File: config.mk
export PLATFORM = asap7
export DESIGN_NAME = uart_trans_secded_gen
export DESIGN_NICKNAME = d
export VERILOG_FILES = /design/src/rtl/uart_trans_secded_gen_pkg.sv /design/src/rtl/uart_trans_secded_gen_fifo.sv /design/src/rtl/uart_trans_secded_gen.sv
export SDC_FILE = /design/constraint.sdc
export NUM_CORES = 1
export LEC_CHECK = 0
export ABC_AREA = 1
export CORE_MARGIN = 1
export CORE_UTILIZATION = 60
export CORNER = TC
export CTS_CLUSTER_DIAMETER = 20
export DETAILED_ROUTE_END_ITERATION = 7
export DONT_BUFFER_PORTS = 1
export PLACE_DENSITY_LB_ADDON = 0.2
export REMOVE_ABC_BUFFERS = 1
export SYNTH_ARGS = -nofsm -noshare
export SYNTH_HDL_FRONTEND = slang
export SYNTH_SLANG_ARGS = --single-unit
File: constraint.sdc
# times in ps, capacitances in fF
create_clock -name clk -period 650 [get_ports clk]
set_input_delay 97.5 -clock clk [delete_from_list [all_inputs] [get_ports clk]]
set_output_delay 97.5 -clock clk [all_outputs]
set_load 10 [all_outputs]
File: src/rtl/uart_trans_secded_gen_pkg.sv
// Shared types and helpers for the SEC-DED UART transmitter.
// FSM states, status bit positions, parity codes and the (8,4) encoder.
package uart_trans_secded_gen_pkg;

    typedef enum logic [2:0] {
        IDLE,
        LOAD,
        START,
        DATA,
        PARITY,
        STOP
    } state_t;

    localparam int ST_FULL  = 2;
    localparam int ST_EMPTY = 1;
    localparam int ST_BUSY  = 0;

    localparam int PARITY_NONE = 0;
    localparam int PARITY_EVEN = 1;
    localparam int PARITY_ODD  = 2;

    // byte = {d3,d2,d1,p4,d0,p2,p1,p0}, p0 is overall parity
    function automatic logic [7:0] secded_enc84(input logic [3:0] d);
        logic p1, p2, p4, p0;
        p1 = d[0] ^ d[1] ^ d[3];
        p2 = d[0] ^ d[2] ^ d[3];
        p4 = d[1] ^ d[2] ^ d[3];
        p0 = ^{d[3], d[2], d[1], p4, d[0], p2, p1};
        return {d[3], d[2], d[1], p4, d[0], p2, p1, p0};
    endfunction

endpackage

File: src/rtl/uart_trans_secded_gen_fifo.sv
// Synchronous word FIFO feeding the transmitter.
// Ports: clk, reset_n, wr/din push, rd/dout pop (show-ahead), full, empty.
module uart_trans_secded_gen_fifo #(
    parameter int WIDTH = 8,
    parameter int DEPTH = 16
) (
    input  logic             clk,
    input  logic             reset_n,
    input  logic             wr,
    input  logic             rd,
    input  logic [WIDTH-1:0] din,
    output logic [WIDTH-1:0] dout,
    output logic             full,
    output logic             empty
);

    localparam int AW = $clog2(DEPTH);
    localparam logic [AW:0] FULL_CNT = DEPTH[AW:0];

    logic [WIDTH-1:0] mem [DEPTH];
    logic [AW-1:0]    wptr;
    logic [AW-1:0]    rptr;
    logic [AW:0]      count;
    logic             do_wr;
    logic             do_rd;

    assign full  = (count == FULL_CNT);
    assign empty = (count == '0);
    // a full FIFO refuses the push even when a pop happens alongside
    assign do_wr = wr && !full;
    assign do_rd = rd && !empty;
    assign dout  = mem[rptr];

    always_ff @(posedge clk) begin
        if (do_wr) mem[wptr] <= din;
    end

    always_ff @(posedge clk or negedge reset_n) begin
        if (!reset_n) begin
            wptr  <= '0;
            rptr  <= '0;
            count <= '0;
        end else begin
            if (do_wr) wptr <= wptr + 1'b1;
            if (do_rd) rptr <= rptr + 1'b1;
            case ({do_wr, do_rd})
                2'b10:   count <= count + 1'b1;
                2'b01:   count <= count - 1'b1;
                default: count <= count;
            endcase
        end
    end

endmodule

File: src/rtl/uart_trans_secded_gen.sv
// UART TX: FIFO-buffered words sent as SEC-DED nibble frames or raw bytes.
// Ports: trans/bus_data_in push, tx line, status {full,empty,busy}, s_tick.
module uart_trans_secded_gen
    import uart_trans_secded_gen_pkg::*;
#(
    parameter int DATA_SIZE   = 8,
    parameter int SIZE_FIFO   = 16,
    parameter int SYS_FREQ    = 50000000,
    parameter int BAUD_RATE   = 115200,
    parameter int SAMPLE      = 16,
    parameter int ECC_EN      = 1,
    parameter int PARITY_MODE = 0,
    parameter int STOP_BITS   = 1
) (
    input  logic                 clk,
    input  logic                 reset_n,
    input  logic                 trans,
    input  logic [DATA_SIZE-1:0] bus_data_in,
    output logic                 tx,
    output logic [2:0]           TX_status_register,
    output logic                 wait_request,
    output logic                 s_tick,
    output logic                 waiting_nibble
);

    localparam int BAUD_DVSR = SYS_FREQ / (SAMPLE * BAUD_RATE);
    localparam int FPW = (ECC_EN != 0) ? DATA_SIZE / 4 : DATA_SIZE / 8;
    localparam int FW  = (FPW > 1) ? $clog2(FPW) : 1;
    localparam int CW  = $clog2(BAUD_DVSR);
    localparam int TW  = $clog2(SAMPLE);

    localparam logic [CW-1:0] CNT_TOP   = CW'(BAUD_DVSR - 1);
    localparam logic [CW-1:0] CNT_PRE   = CW'(BAUD_DVSR - 2);
    localparam logic [TW-1:0] TICK_TOP  = TW'(SAMPLE - 1);
    localparam logic [FW-1:0] FRAME_TOP = FW'(FPW - 1);
    localparam logic          STOP_TOP  = 1'(STOP_BITS - 1);

    state_t               state, nstate;
    logic [CW-1:0]        baud_cnt;
    logic [TW-1:0]        tcnt, ntcnt;
    logic [2:0]           bit_idx, nbit;
    logic                 stop_idx, nstop;
    logic [FW-1:0]        frame_idx, nframe;
    logic [DATA_SIZE-1:0] word;
    logic [DATA_SIZE-1:0] fifo_dout;
    logic                 fifo_full, fifo_empty, fifo_rd;
    logic                 pre_tick, bit_end, in_frame;
    logic                 frame_last, stop_last;
    logic [3:0]           nib;
    logic [7:0]           raw, fbyte;
    logic                 par_bit;

    uart_trans_secded_gen_fifo #(
        .WIDTH(DATA_SIZE),
        .DEPTH(SIZE_FIFO)
    ) u_fifo (
        .clk    (clk),
        .reset_n(reset_n),
        .wr     (trans),
        .rd     (fifo_rd),
        .din    (bus_data_in),
        .dout   (fifo_dout),
        .full   (fifo_full),
        .empty  (fifo_empty)
    );

    always_ff @(posedge clk or negedge reset_n) begin
        if (!reset_n) baud_cnt <= '0;
        else if (baud_cnt == CNT_TOP) baud_cnt <= '0;
        else baud_cnt <= baud_cnt + 1'b1;
    end

    assign s_tick   = (baud_cnt == CNT_TOP);
    // one cycle ahead of s_tick: lets LOAD sit on the tick cycle so
    // the next start bit lines up with the bit grid
    assign pre_tick = (baud_cnt == CNT_PRE);
    assign bit_end  = s_tick && (tcnt == TICK_TOP);

    assign in_frame   = (state == START) || (state == DATA) ||
                        (state == PARITY) || (state == STOP);
    assign frame_last = (frame_idx == FRAME_TOP);
    assign stop_last  = (stop_idx == STOP_TOP);

    always_ff @(posedge clk or negedge reset_n) begin
        if (!reset_n) begin
            state     <= IDLE;
            tcnt      <= '0;
            bit_idx   <= '0;
            stop_idx  <= 1'b0;
            frame_idx <= '0;
            word      <= '0;
        end else begin
            state     <= nstate;
            tcnt      <= ntcnt;
            bit_idx   <= nbit;
            stop_idx  <= nstop;
            frame_idx <= nframe;
            if (fifo_rd) word <= fifo_dout;
        end
    end

    always_comb begin
        nstate  = state;
        ntcnt   = tcnt;
        nbit    = bit_idx;
        nstop   = stop_idx;
        nframe  = frame_idx;
        fifo_rd = 1'b0;
        if (in_frame && s_tick) ntcnt = bit_end ? '0 : tcnt + 1'b1;
        unique case (state)
            IDLE: begin
                if (!fifo_empty && pre_tick) nstate = LOAD;
            end
            LOAD: begin
                fifo_rd = 1'b1;
                ntcnt   = '0;
                nframe  = '0;
                nstate  = START;
            end
            START: begin
                if (bit_end) begin
                    nbit   = '0;
                    nstate = DATA;
                end
            end
            DATA: begin
                if (bit_end) begin
                    nbit = bit_idx + 1'b1;
                    if (bit_idx == 3'd7) begin
                        nstop  = 1'b0;
                        nstate = (PARITY_MODE != PARITY_NONE) ? PARITY : STOP;
                    end
                end
            end
            PARITY: begin
                if (bit_end) begin
                    nstop  = 1'b0;
                    nstate = STOP;
                end
            end
            STOP: begin
                if (tcnt == TICK_TOP && stop_last && frame_last) begin
                    // end of word: chain straight into the next one
                    if (!fifo_empty && pre_tick) nstate = LOAD;
                    else if (s_tick) nstate = IDLE;
                end else if (bit_end) begin
                    if (stop_last) begin
                        nframe = frame_idx + 1'b1;
                        nstate = START;
                    end else begin
                        nstop = 1'b1;
                    end
                end
            end
            default: nstate = IDLE;
        endcase
    end

    always_comb begin
        nib     = 4'(word >> {frame_idx, 2'b00});
        raw     = 8'(word >> {frame_idx, 3'b000});
        fbyte   = (ECC_EN != 0) ? secded_enc84(nib) : raw;
        par_bit = (^fbyte) ^ (PARITY_MODE == PARITY_ODD);
    end

    always_comb begin
        tx = 1'b1;
        unique case (state)
            START:   tx = 1'b0;
            DATA:    tx = fbyte[bit_idx];
            PARITY:  tx = par_bit;
            default: tx = 1'b1;
        endcase
    end

    assign waiting_nibble     = in_frame && !frame_last;
    assign wait_request       = fifo_full;
    assign TX_status_register = {fifo_full, fifo_empty, state != IDLE};

endmodule
==> impl_results.md, run 1 <==
- Status: finished clean
- Top FF cell, synth: DFFHQNx1
- Post-Route Utilization: 0.641
- Synth warnings: 1
- Clock period minus final worst setup slack: 513 ps
- Unrepaired setup endpoints after global routing: false
- Crit path kind: reg -> out
- Crit path arrival time: 415 ps
- Global route overflow: 0
- Clock Pin Slew Worst Setup and Hold Paths: 16 ps
- PwrDens: 13900 mW/mm^2
- Net count, final: 915
- Final Skew: 5.67 ps
- # DRC: 0
- Layout area overhead: 5.33%
- DR WL/cell: 2.11 um
- Max-cap viol count: 0
- Worst min path class: in -> reg
- Final Routed Wirelength: 2160 um
- Max VDD drop: 3.93 mV
- CTS tree: built
- FFs w/ async S/R, synth: 0.224
- Iter 0 DRT Violations: 129
- Die height: 16.2 um
- Vias in the first global route: 6965
- Vias: 7639
- Slowest CP cell: DFFASRHQNx1
- Hold WS: 21.0 ps
- Starting Density: 0.608
- Row count: 52
- Root buffer cell: BUFx4
- Max Fanout on Critical Path: 13
- Rel. slew slack: 0.218
- Global-route wire length before repair: 3470 um
- DIE AREA: 261 sq um
- CTS Sinks: 165
- Synthesized area per cell: 0.134 sq um
- Placer Congestion: 0.538
- P_leak: 98.2 nW
- Crit. End Element: output port
- Post-Synthesis Cells: 895
- Most frequent cells in the layout: 176 x NAND2x1, 176 x AO21x1, 138 x OA21x2, 128 x DFFHQNx1, 44 x INVx1
- Num CTS Buffers: 17
- DP Wirelength: 1400 um
- Number of diodes: 0
- Setup TNS: 0 ps
- Largest net degree at the start of global routing: 67
- Fin crit share: 0.789
- Fin cells: 1019
- Pins Over Slew Limit: 0
- IO Count: 18
- Clock latency at the later pin of the worst-skew pair: 84 ps
- DR vias/cell: 7.50
- CTS H-tree lvls: 4
- Req. time, crit path: 553 ps
- TritonRoute pass-1 iters: 4
- Final Hold Fails: 0
- Inst Count DP: 987
- Startpoint types: flop
- Post-route ant nets: 0
- Setup Buffers After CTS: 0
- Clock tree buffer depth: 2
- Gr usage total: 0.102
- PortBufs: 0
- #FFs+latches synth: 165
- Seq/Total Area, Yosys: 0.427
- Share of layout cells above drive strength 1: 0.258
- Worst Tran Pin Value: 250 ps
- Endpoints failing setup: 0
- Most frequent CP cell: AOI21x1
- Core box area: 198 sq um
- Max Freq: 1950 MHz
- Final Power: 1.76 mW
- Die Wd: 16.2 um
- Mapped Area: 120 sq um
- Yosys cell types: 34
- Fillers: 992
- Critical path, cell by cell: INVx1, NAND2x1, AOI21x1, NOR2x1, INVx1, AO21x1, AOI21x1, AOI21x1, OAI21x1
- Max incr delay on CP: 109 ps
report_power, final:
| part | leakage (nW) | internal [mW] | switching [mW] |
|---|---|---|---|
| registers | 35.3 | 0.532 | 0.112 |
| logic | 53.8 | 0.416 | 0.402 |
| clock network | 9.09 | 0.191 | 0.111 |
flip-flops by register name, summed over array words and instances (netlist names):
register	cells
state	3
u_fifo.mem	128
word	8
u_fifo.rptr	4
tcnt	4
u_fifo.count	5
bit_idx	3
u_fifo.wptr	4
frame_idx	1
baud_cnt	5
synthesized netlist by cell type (all sizes together) (2+ instances only):
master	n	area share
NAND3	4	0.0053
OAI21	10	0.0097
OR2	2	0.0015
NOR2	22	0.017
DFFASRHQN	37	0.12
NAND2	195	0.15
AO21	176	0.13
AOI21	21	0.020
BUF	52	0.041
OR3	2	0.0015
XOR2	13	0.017
INV	49	0.019
OA21	138	0.12
AND3	16	0.016
AND2	15	0.012
DFFHQN	128	0.31
AOI22	8	0.0097
final timing paths:
check,from,endpoint,depth (start not counted),slack [ps]
min in group asynchronous,reset_n,baud_cnt[0],1,39
min reg2reg,word[4],word[4],1,60
max reg2reg,state[0],u_fifo.count[4],12,228
max in group asynchronous,reset_n,word[5],1,559
min,bus_data_in[5],u_fifo.mem[0][5],1,21
max,frame_idx,tx,9,137
critical path: cells and delay by family (launching register included):
kind | cells | cell delay, ps
flip-flops | 1 | 109
AO/OA/AOI/OAI | 5 | 119
buffers and inverters | 2 | 55
AND/OR/NAND/NOR | 2 | 48
cell families after synthesis:
kind of cell | count (synthesis) | share of synthesized area
simple gates | 257 | 0.204
xor+xnor | 14 | 0.0187
flops | 165 | 0.427
other cells | 1 | 0.000363
buf+inv | 101 | 0.0600
fa+ha+maj | 1 | 0.00170
compound gates | 356 | 0.288
area by class of cell:
class	instances	area [sq um]	area share
tie	37	1.62	0.0128
tap	104	3.03	0.0239
inverter	49	2.27	0.0179
clock buffer	29	5.93	0.0468
clock inverter	2	0.394	0.00311
timing repair buffer	5	0.423	0.00334
multi-input combinational	628	61.7	0.487
sequential	165	51.4	0.405
repair_timing:
item                      in CTS  in global routing
hold buffers                   1                  0
resized for setup              0                  0
hold endpoints to repair      37                  0
routing by layer:
metal | share of wire | global-route usage | wire (um)
M3 | 0.53 | 0.222 | 1140
M4 | 0.078 | 0.0217 | 169
M2 | 0.38 | 0.230 | 809
M5 | 0.014 | 0.0200 | 31
M7 | 0 | 0 | 0
M6 | 0 | 0 | 0
per-stage QoR:
| stage | instance area, sq um | setup slack (ps) |
|---|---|---|
| finish | 127 | 137 |
| global route | 127 | 119 |
| CTS | 127 | 136 |
| detailed placement | 120 | 226 |
| global placement | 120 | 235 |
| floorplan | 117 | 18.5 |
(Power assumes the default switching activity.)
==> run 2: changes to the inputs <==
--- a/config.mk
+++ b/config.mk
@@ -5,9 +5,9 @@
 export SDC_FILE = /design/constraint.sdc
 export NUM_CORES = 1
 export LEC_CHECK = 0
-export ABC_AREA = 1
+export ABC_AREA = 0
 export CORE_MARGIN = 1
-export CORE_UTILIZATION = 60
+export CORE_UTILIZATION = 57
 export CORNER = TC
 export CTS_CLUSTER_DIAMETER = 20
 export DETAILED_ROUTE_END_ITERATION = 7
==> constraint.sdc (replaced) <==
# times in ps, capacitances in fF
create_clock -name clk -period 430 [get_ports clk]
set_input_delay 64.5 -clock clk [delete_from_list [all_inputs] [get_ports clk]]
set_output_delay 64.5 -clock clk [all_outputs]
set_load 10 [all_outputs]
==> impl_results.md, run 2 <==
- Status: finished, violations left
- Failing checks: max-slew violations, negative setup slack
- Final Skew: 7.09 ps (+1.43 ps)
- Vias: 7736 (+1.3%)
- Most frequent cells in the layout: 142 x AO21x1, 135 x NOR2x1, 128 x DFFHQNx1, 100 x INVx1, 76 x NAND2x1
- Max FFs per register: 128 (unchanged)
- Number of diodes: 0 (unchanged)
- DR vias/cell: 7.20 (-3.9%)
- Synth top cells by count: 142 x AO21x1, 135 x NOR2x1, 128 x DFFHQNx1, 100 x INVx1, 76 x NAND2x1
- Biggest area consumer among synthesized cells: DFFHQNx1
- Root buffer cell: BUFx4
- Num CTS Buffers: 17 (unchanged)
- #FFs+latches synth: 165 (unchanged)
- Most common cell in the netlist: AO21x1
- Max Freq: 2250 MHz
- Post-Route Utilization: 0.620 (-0.0211)
- Top FF cell, synth: DFFHQNx1
- Post-Synthesis Cells: 943 (+5.4%)
- Inst Count DP: 1027 (+4.1%)
- Fin crit share: 1.03
- DP Wirelength: 1290 um (-8.1%)
- Reg with most FFs: u_fifo.mem
- Combinational power share: 0.408 (-0.056)
- Row count: 53 (+1.9%)
- Clock share of power: 0.177 (+0.006)
- TritonRoute pass-1 iters: 4 (unchanged)
- Final Routed Wirelength: 2090 um (-3.2%)
- CTS tree: built
- IO Count: 18 (unchanged)
- Fin area: 128 sq um (+1.2%)
- # DRC: 0 (unchanged)
- Net count, final: 967 (+5.7%)
- Final WS setup: -14.1 ps (-151 ps)
- FFs w/ async S/R, synth: 0.224 (unchanged)
- Clock period minus final worst setup slack: 444 ps
- Crit path arrival time: 521 ps (+105 ps)
- Core box area: 207 sq um (+4.7%)
- Die height: 16.5 um (+2.3%)
- Post-route ant nets: 0 (unchanged)
- Yosys cell types: 41 (+21%)
- PortBufs: 0 (unchanged)
- Crit. End Element: flop
- Starting Density: 0.582 (-0.0261)
- DP Worst Slack: 73.0 ps (-153 ps)
- Seq/Total Area, Yosys: 0.426 (-0.000671)
- Req. time, crit path: 507 ps (-46 ps)
- Clock Pin Slew Worst Setup and Hold Paths: 17 ps (+2 ps)
- Rel. slew slack: -0.384 (-0.602)
- Pint: 1.63 mW (+44%)
- Clock latency at the later pin of the worst-skew pair: 87 ps (+3 ps)
- Placer Congestion: 0.545 (+1.4%)
- Fin cells: 1074 (+5.4%)
- Largest net degree at the start of global routing: 132 (+97%)
- Synth warnings: 1 (unchanged)
- CTS H-tree lvls: 4 (unchanged)
- PwrDens: 19100 mW/mm^2 (+37%)
- Max VDD drop: 5.57 mV (+41%)
- Share of layout cells above drive strength 1: 0.199 (-0.0585)
- Global route overflow: 0 (unchanged)
- DR WL/cell: 1.94 um (-8.2%)
- CTS Sinks: 165 (unchanged)
- Worst Tran Pin Value: 443 ps (+193 ps)
- Unrepaired setup endpoints after global routing: false
- Iter 0 DRT Violations: 208 (+61%)
- Worst min path class: in -> async
- Post-DP Area: 121 sq um (+0.11%)
- Global-route wire length before repair: 3320 um (-4.4%)
- Max Fanout on Critical Path: 131 (+118)
- Crit path kind: reg -> reg
- Biggest regs: u_fifo.mem: 128 flops, word: 8 flops
- Largest cells by area after synthesis: DFFHQNx1 31%, DFFASRHQNx1 12%, AO21x1 10%, NOR2x1 9.8%, OA211x2 6.6%
- P_leak: 99.2 nW (+1.0%)
- DIE AREA: 274 sq um (+4.7%)
- Synthesized area per cell: 0.128 sq um (-4.9%)
- Final Power: 2.45 mW (+39%)
- Die Wd: 16.5 um (+2.3%)
- Endpoints failing setup: 5 (+5)
- Switch Pwr: 813 uW (+30%)
- Gr usage total: 0.0922 (-0.00976)
- Synth top area share: 0.310 (-0.000488)
- Startpoint types: flop
- Layout area overhead: 6.43%
- Switching share of power: 0.332 (-0.0220)
- Sequential share of power: 0.414 (+0.049)
- Max-cap viol count: 0 (unchanged)
- Final Hold Fails: 0 (unchanged)
- Clock tree buffer depth: 2 (unchanged)
- Pins Over Slew Limit: 97 (+97)
- Most common cell after layout, fill and taps aside: AO21x1
- Cts repair resizes: 0 (unchanged)
- Vias in the first global route: 6798 (-2.4%)
- Mapped Area: 121 sq um (+0.16%)
run 2: cell count changes after synthesis, sizes merged, moves of 21 or more:
cell   delta
OR3      +49
OA211    +68
NAND2   -118
OA21    -123
BUF      +21
NOR2    +114
INV      +54
AO21     -34
run 2: layout make-up:
cell class              count  area, sq um
repair buffers             30         2.78
clock inverters            11         2.04
tie cells                  37         1.62
inverters                 103         4.56
clock buffers              21         4.52
flip-flops and latches    165         51.4
fillers                  1110         78.8
multi-input cells         601         58.3
well taps                 106         3.09
run 2: worst paths after layout:
path / from / end / slack, ps / depth (start not counted)
setup / recovery: u_fifo.rptr[1] / word[5] / -14 / 6
hold / removal: reset_n / baud_cnt[4] / 2 / 1
setup reg to reg: u_fifo.rptr[1] / word[5] / -14 / 6
hold reg to reg: baud_cnt[4] / baud_cnt[4] / 62 / 1
max in group asynchronous: reset_n / u_fifo.wptr[3] / 378 / 1
min in group clk: bus_data_in[1] / u_fifo.mem[13][1] / 24 / 2
run 2: cells by family after synthesis:
kind of cell,count (synthesis),share of synthesized area
simple gates,335,0.253
flops,165,0.426
other cells,1,0.000363
compound gates,247,0.205
xor+xnor,18,0.0239
buf+inv,176,0.0897
fa+ha+maj,1,0.00169
run 2: worst max-delay path: stages, from the launching register on:
cell	delay, ps
DFFASRHQNx1	61
BUFx10	36
OA211x2	104
OR3x1	33
AND3x1	18
OR3x1	29
OA21x2	18
run 2: metrics by stage:
| stage | setup TNS, ps | hold WS [ps] |
|---|---|---|
| after CTS | 0 | 6.41 |
| after detailed placement | 0 | 44.0 |
| after floorplan | -2236 | 43.3 |
| after global routing | 0 | 0.453 |
| after global placement | 0 | 44.0 |
| final | -54.3 | 1.96 |
run 2: power groups by stage:
| stage | Combinational (mW) | Sequential (mW) | Clock [mW] |
|---|---|---|---|
| CTS | 0.986 | 1.01 | 0.437 |
| finish | 0.999 | 1.01 | 0.434 |
| global route | 1.04 | 1.03 | 0.451 |
| detailed placement | 0.971 | 1.03 | 0 |
| floorplan | 0.860 | 1.08 | 0 |
| global placement | 0.966 | 1.03 | 0 |
run 2: routing by layer:
metal / routed length (um) / track usage
M7: 0 / 0
M6: 0 / 0
M5: 23 / 0.0173
M4: 140 / 0.0205
M3: 1030 / 0.186
M2: 887 / 0.226
run 2: what timing repair did:
item / in CTS / in global routing
hold buffers: 9 / 0
cloned: 0 / 0
pin swaps: 0 / 1
setup endpoints to repair: 1 / 1
endpoints found under the hold margin: 165 / 0
setup buffers: 5 / 1
==> run 3: changes to the inputs <==
--- a/config.mk
+++ b/config.mk
@@ -6,8 +6,10 @@
 export NUM_CORES = 1
 export LEC_CHECK = 0
 export ABC_AREA = 0
+export CELL_PAD_IN_SITES_DETAIL_PLACEMENT = 1
+export CELL_PAD_IN_SITES_GLOBAL_PLACEMENT = 2
 export CORE_MARGIN = 1
-export CORE_UTILIZATION = 57
+export CORE_UTILIZATION = 39
 export CORNER = TC
 export CTS_CLUSTER_DIAMETER = 20
 export DETAILED_ROUTE_END_ITERATION = 7
==> impl_results.md, run 3 (synthesis gave the netlist of run 2 again) <==
- Fin crit share: 0.952 (-0.0804)
- IO Count: 18 (unchanged)
- Vias: 7692 (-0.57%)
- # DRC: 0 (unchanged)
- Max FFs per register: 128 (unchanged)
- Global route overflow: 0 (unchanged)
- Rel. slew slack: 0.401 (+0.785)
- Max Fanout on Critical Path: 5 (-96%)
- Die height: 19.6 um (+18%)
- DIE AREA: 383 sq um (+40%)
- Routed wl M3: 1210 um (+17%)
- Most frequent CP cell: OAI21x1
- Most common cell after layout, fill and taps aside: AO21x1
- Clock latency at the later pin of the worst-skew pair: 87 ps (about the same)
- WL M2: 1100 um (+24%)
- CTS H-tree lvls: 4 (unchanged)
- Final Power: 2.45 mW (about the same)
- DR vias/cell: 7.00 (-2.8%)
- Final Routed Wirelength: 2430 um (+16%)
- Placer Congestion: 0.553 (+1.4%)
- Final Hold Fails: 0 (unchanged)
- Most frequent cells in the layout: 142 x AO21x1, 135 x NOR2x1, 128 x DFFHQNx1, 100 x INVx1, 76 x NAND2x1
- Reg with most FFs: u_fifo.mem
- Max incr delay on CP: 73 ps (-30 ps)
- Starting Density: 0.397 (-0.185)
- Max-cap viol count: 0 (unchanged)
- PwrDens: 19000 mW/mm^2 (-0.48%)
- Max VDD drop: 6.13 mV (+10%)
- Clock period minus final worst setup slack: 410 ps (-34.6 ps)
- Share of layout cells above drive strength 1: 0.202 (+0.00247)
- Fillers: 1874 (+69%)
- Slowest CP cell: DFFASRHQNx1
- Top sig layer: M5
- DR WL/cell: 2.21 um (+14%)
- Largest net degree at the start of global routing: 132 (unchanged)
- Endpoints failing setup: 0 (-5)
- Row count: 64 (+21%)
- PortBufs: 0 (unchanged)
- Worst min path class: in -> async
- Global-route wire length before repair: 3740 um (+13%)
- Vias in the first global route: 7059 (+3.8%)
- P_leak: 99.9 nW (+0.75%)
- Crit path arrival time: 345 ps (-176 ps)
- Net count, final: 970 (+0.31%)
- CTS tree: built
- Root buffer cell: BUFx4
- Iter 0 DRT Violations: 158 (-24%)
- Core box area: 303 sq um (+46%)
- Num CTS Buffers: 17 (unchanged)
- Number of diodes: 0 (unchanged)
- Die Wd: 19.6 um (+18%)
- Unrepaired setup endpoints after global routing: false
- Biggest regs: u_fifo.mem: 128 flops, word: 8 flops
- Gr usage total: 0.0777 (-0.0145)
- Final Skew: 6.57 ps (-0.524 ps)
- Final WS setup: 20.5 ps (+34.6 ps)
- Worst Tran Pin Value: 192 ps (-251 ps)
- TritonRoute pass-1 iters: 4 (unchanged)
- DP Worst Slack: 71.6 ps (-1.33 ps)
- Crit path kind: reg -> out
- Max Freq: 2440 MHz (+8.4%)
- Startpoint types: flop
- DP Wirelength: 1520 um (+18%)
- CTS Sinks: 165 (unchanged)
- Critical path, cell by cell: BUFx3, NAND2x1, OA21x2, XOR2x2, XNOR2x2, OAI21x1, OAI21x1
- Pins Over Slew Limit: 0 (-100%)
- Clock Pin Slew Worst Setup and Hold Paths: 17 ps (about the same)
- Req. time, crit path: 366 ps (-141 ps)
- Crit. End Element: output port
- Layout area overhead: 6.92%
- Post-route ant nets: 0 (unchanged)
- M4 routed WL: 93 um (-34%)
- Status: finished clean
- Clock tree buffer depth: 2 (unchanged)
- Post-Route Utilization: 0.425 (-0.195)
- Hold WS: 2.73 ps (+0.770 ps)
-- run 3: cell types whose count changed in the layout (fill, tap and decap cells not counted), moves of 2 or more --
cell	delta
BUFx4f	+3
BUFx6f	-2
BUFx3	+5
CKINVDCx6p67	-2
INVx5	-2
-- run 3: what timing repair did --
item,in CTS,in global routing
endpoints found under the setup margin,1,1
hold buffers,9,0
setup buffers,3,5
resized for setup,0,0
hold endpoints to repair,165,0
gates cloned,0,0
-- run 3: final timing paths --
path | endpoint | from | slack (ps) | cells past startpoint
max | tx | frame_idx | 20 | 7
min | baud_cnt[1] | reset_n | 3 | 1
max reg2reg | u_fifo.count[4] | u_fifo.count[2] | 64 | 9
min reg2reg | baud_cnt[4] | baud_cnt[4] | 60 | 1
max in group asynchronous | u_fifo.wptr[3] | reset_n | 376 | 1
min in group clk | u_fifo.mem[4][6] | bus_data_in[6] | 25 | 2
-- run 3: where the power goes --
group	internal, mW	leakage (nW)	switching (mW)
combinational	0.552	55.9	0.440
clock	0.244	8.31	0.192
sequential	0.833	35.8	0.184
total	1.63	99.9	0.816
-- run 3: layout make-up --
class | count | area, sq um | area share
timing repair buffer | 33 | 3.16 | 0.0245
tap | 128 | 3.73 | 0.0290
multi-input combinational | 601 | 58.3 | 0.453
clock buffer | 23 | 4.80 | 0.0372
sequential | 165 | 51.4 | 0.398
inverter | 103 | 4.56 | 0.0354
tie | 37 | 1.62 | 0.0126
clock inverter | 9 | 1.33 | 0.0103
-- run 3: stage by stage --
step	TNS (ps)	instances	area [sq um]
finish	0	1099	129
detailed placement	0	1050	121
global placement	0	1050	121
global route	0	1099	129
CTS	0	1094	128
floorplan	-2236	906	116
-- run 3: critical path: cells and delay by family (launching register included) --
family	cells	cell delay, ps
AOI/OAI and AO/OA	3	88
DFF	1	73
xor gates and xnor gates	2	57
buffers and inverters	1	29
and+or+nand+nor	1	12
-- run 3: metal layers --
layer  GRT usage  vias up
M2         0.183     4399
M7             0        -
M6             0        0
M3         0.162      157
M1             -     3110
M5        0.0145        0
M4        0.0171       26
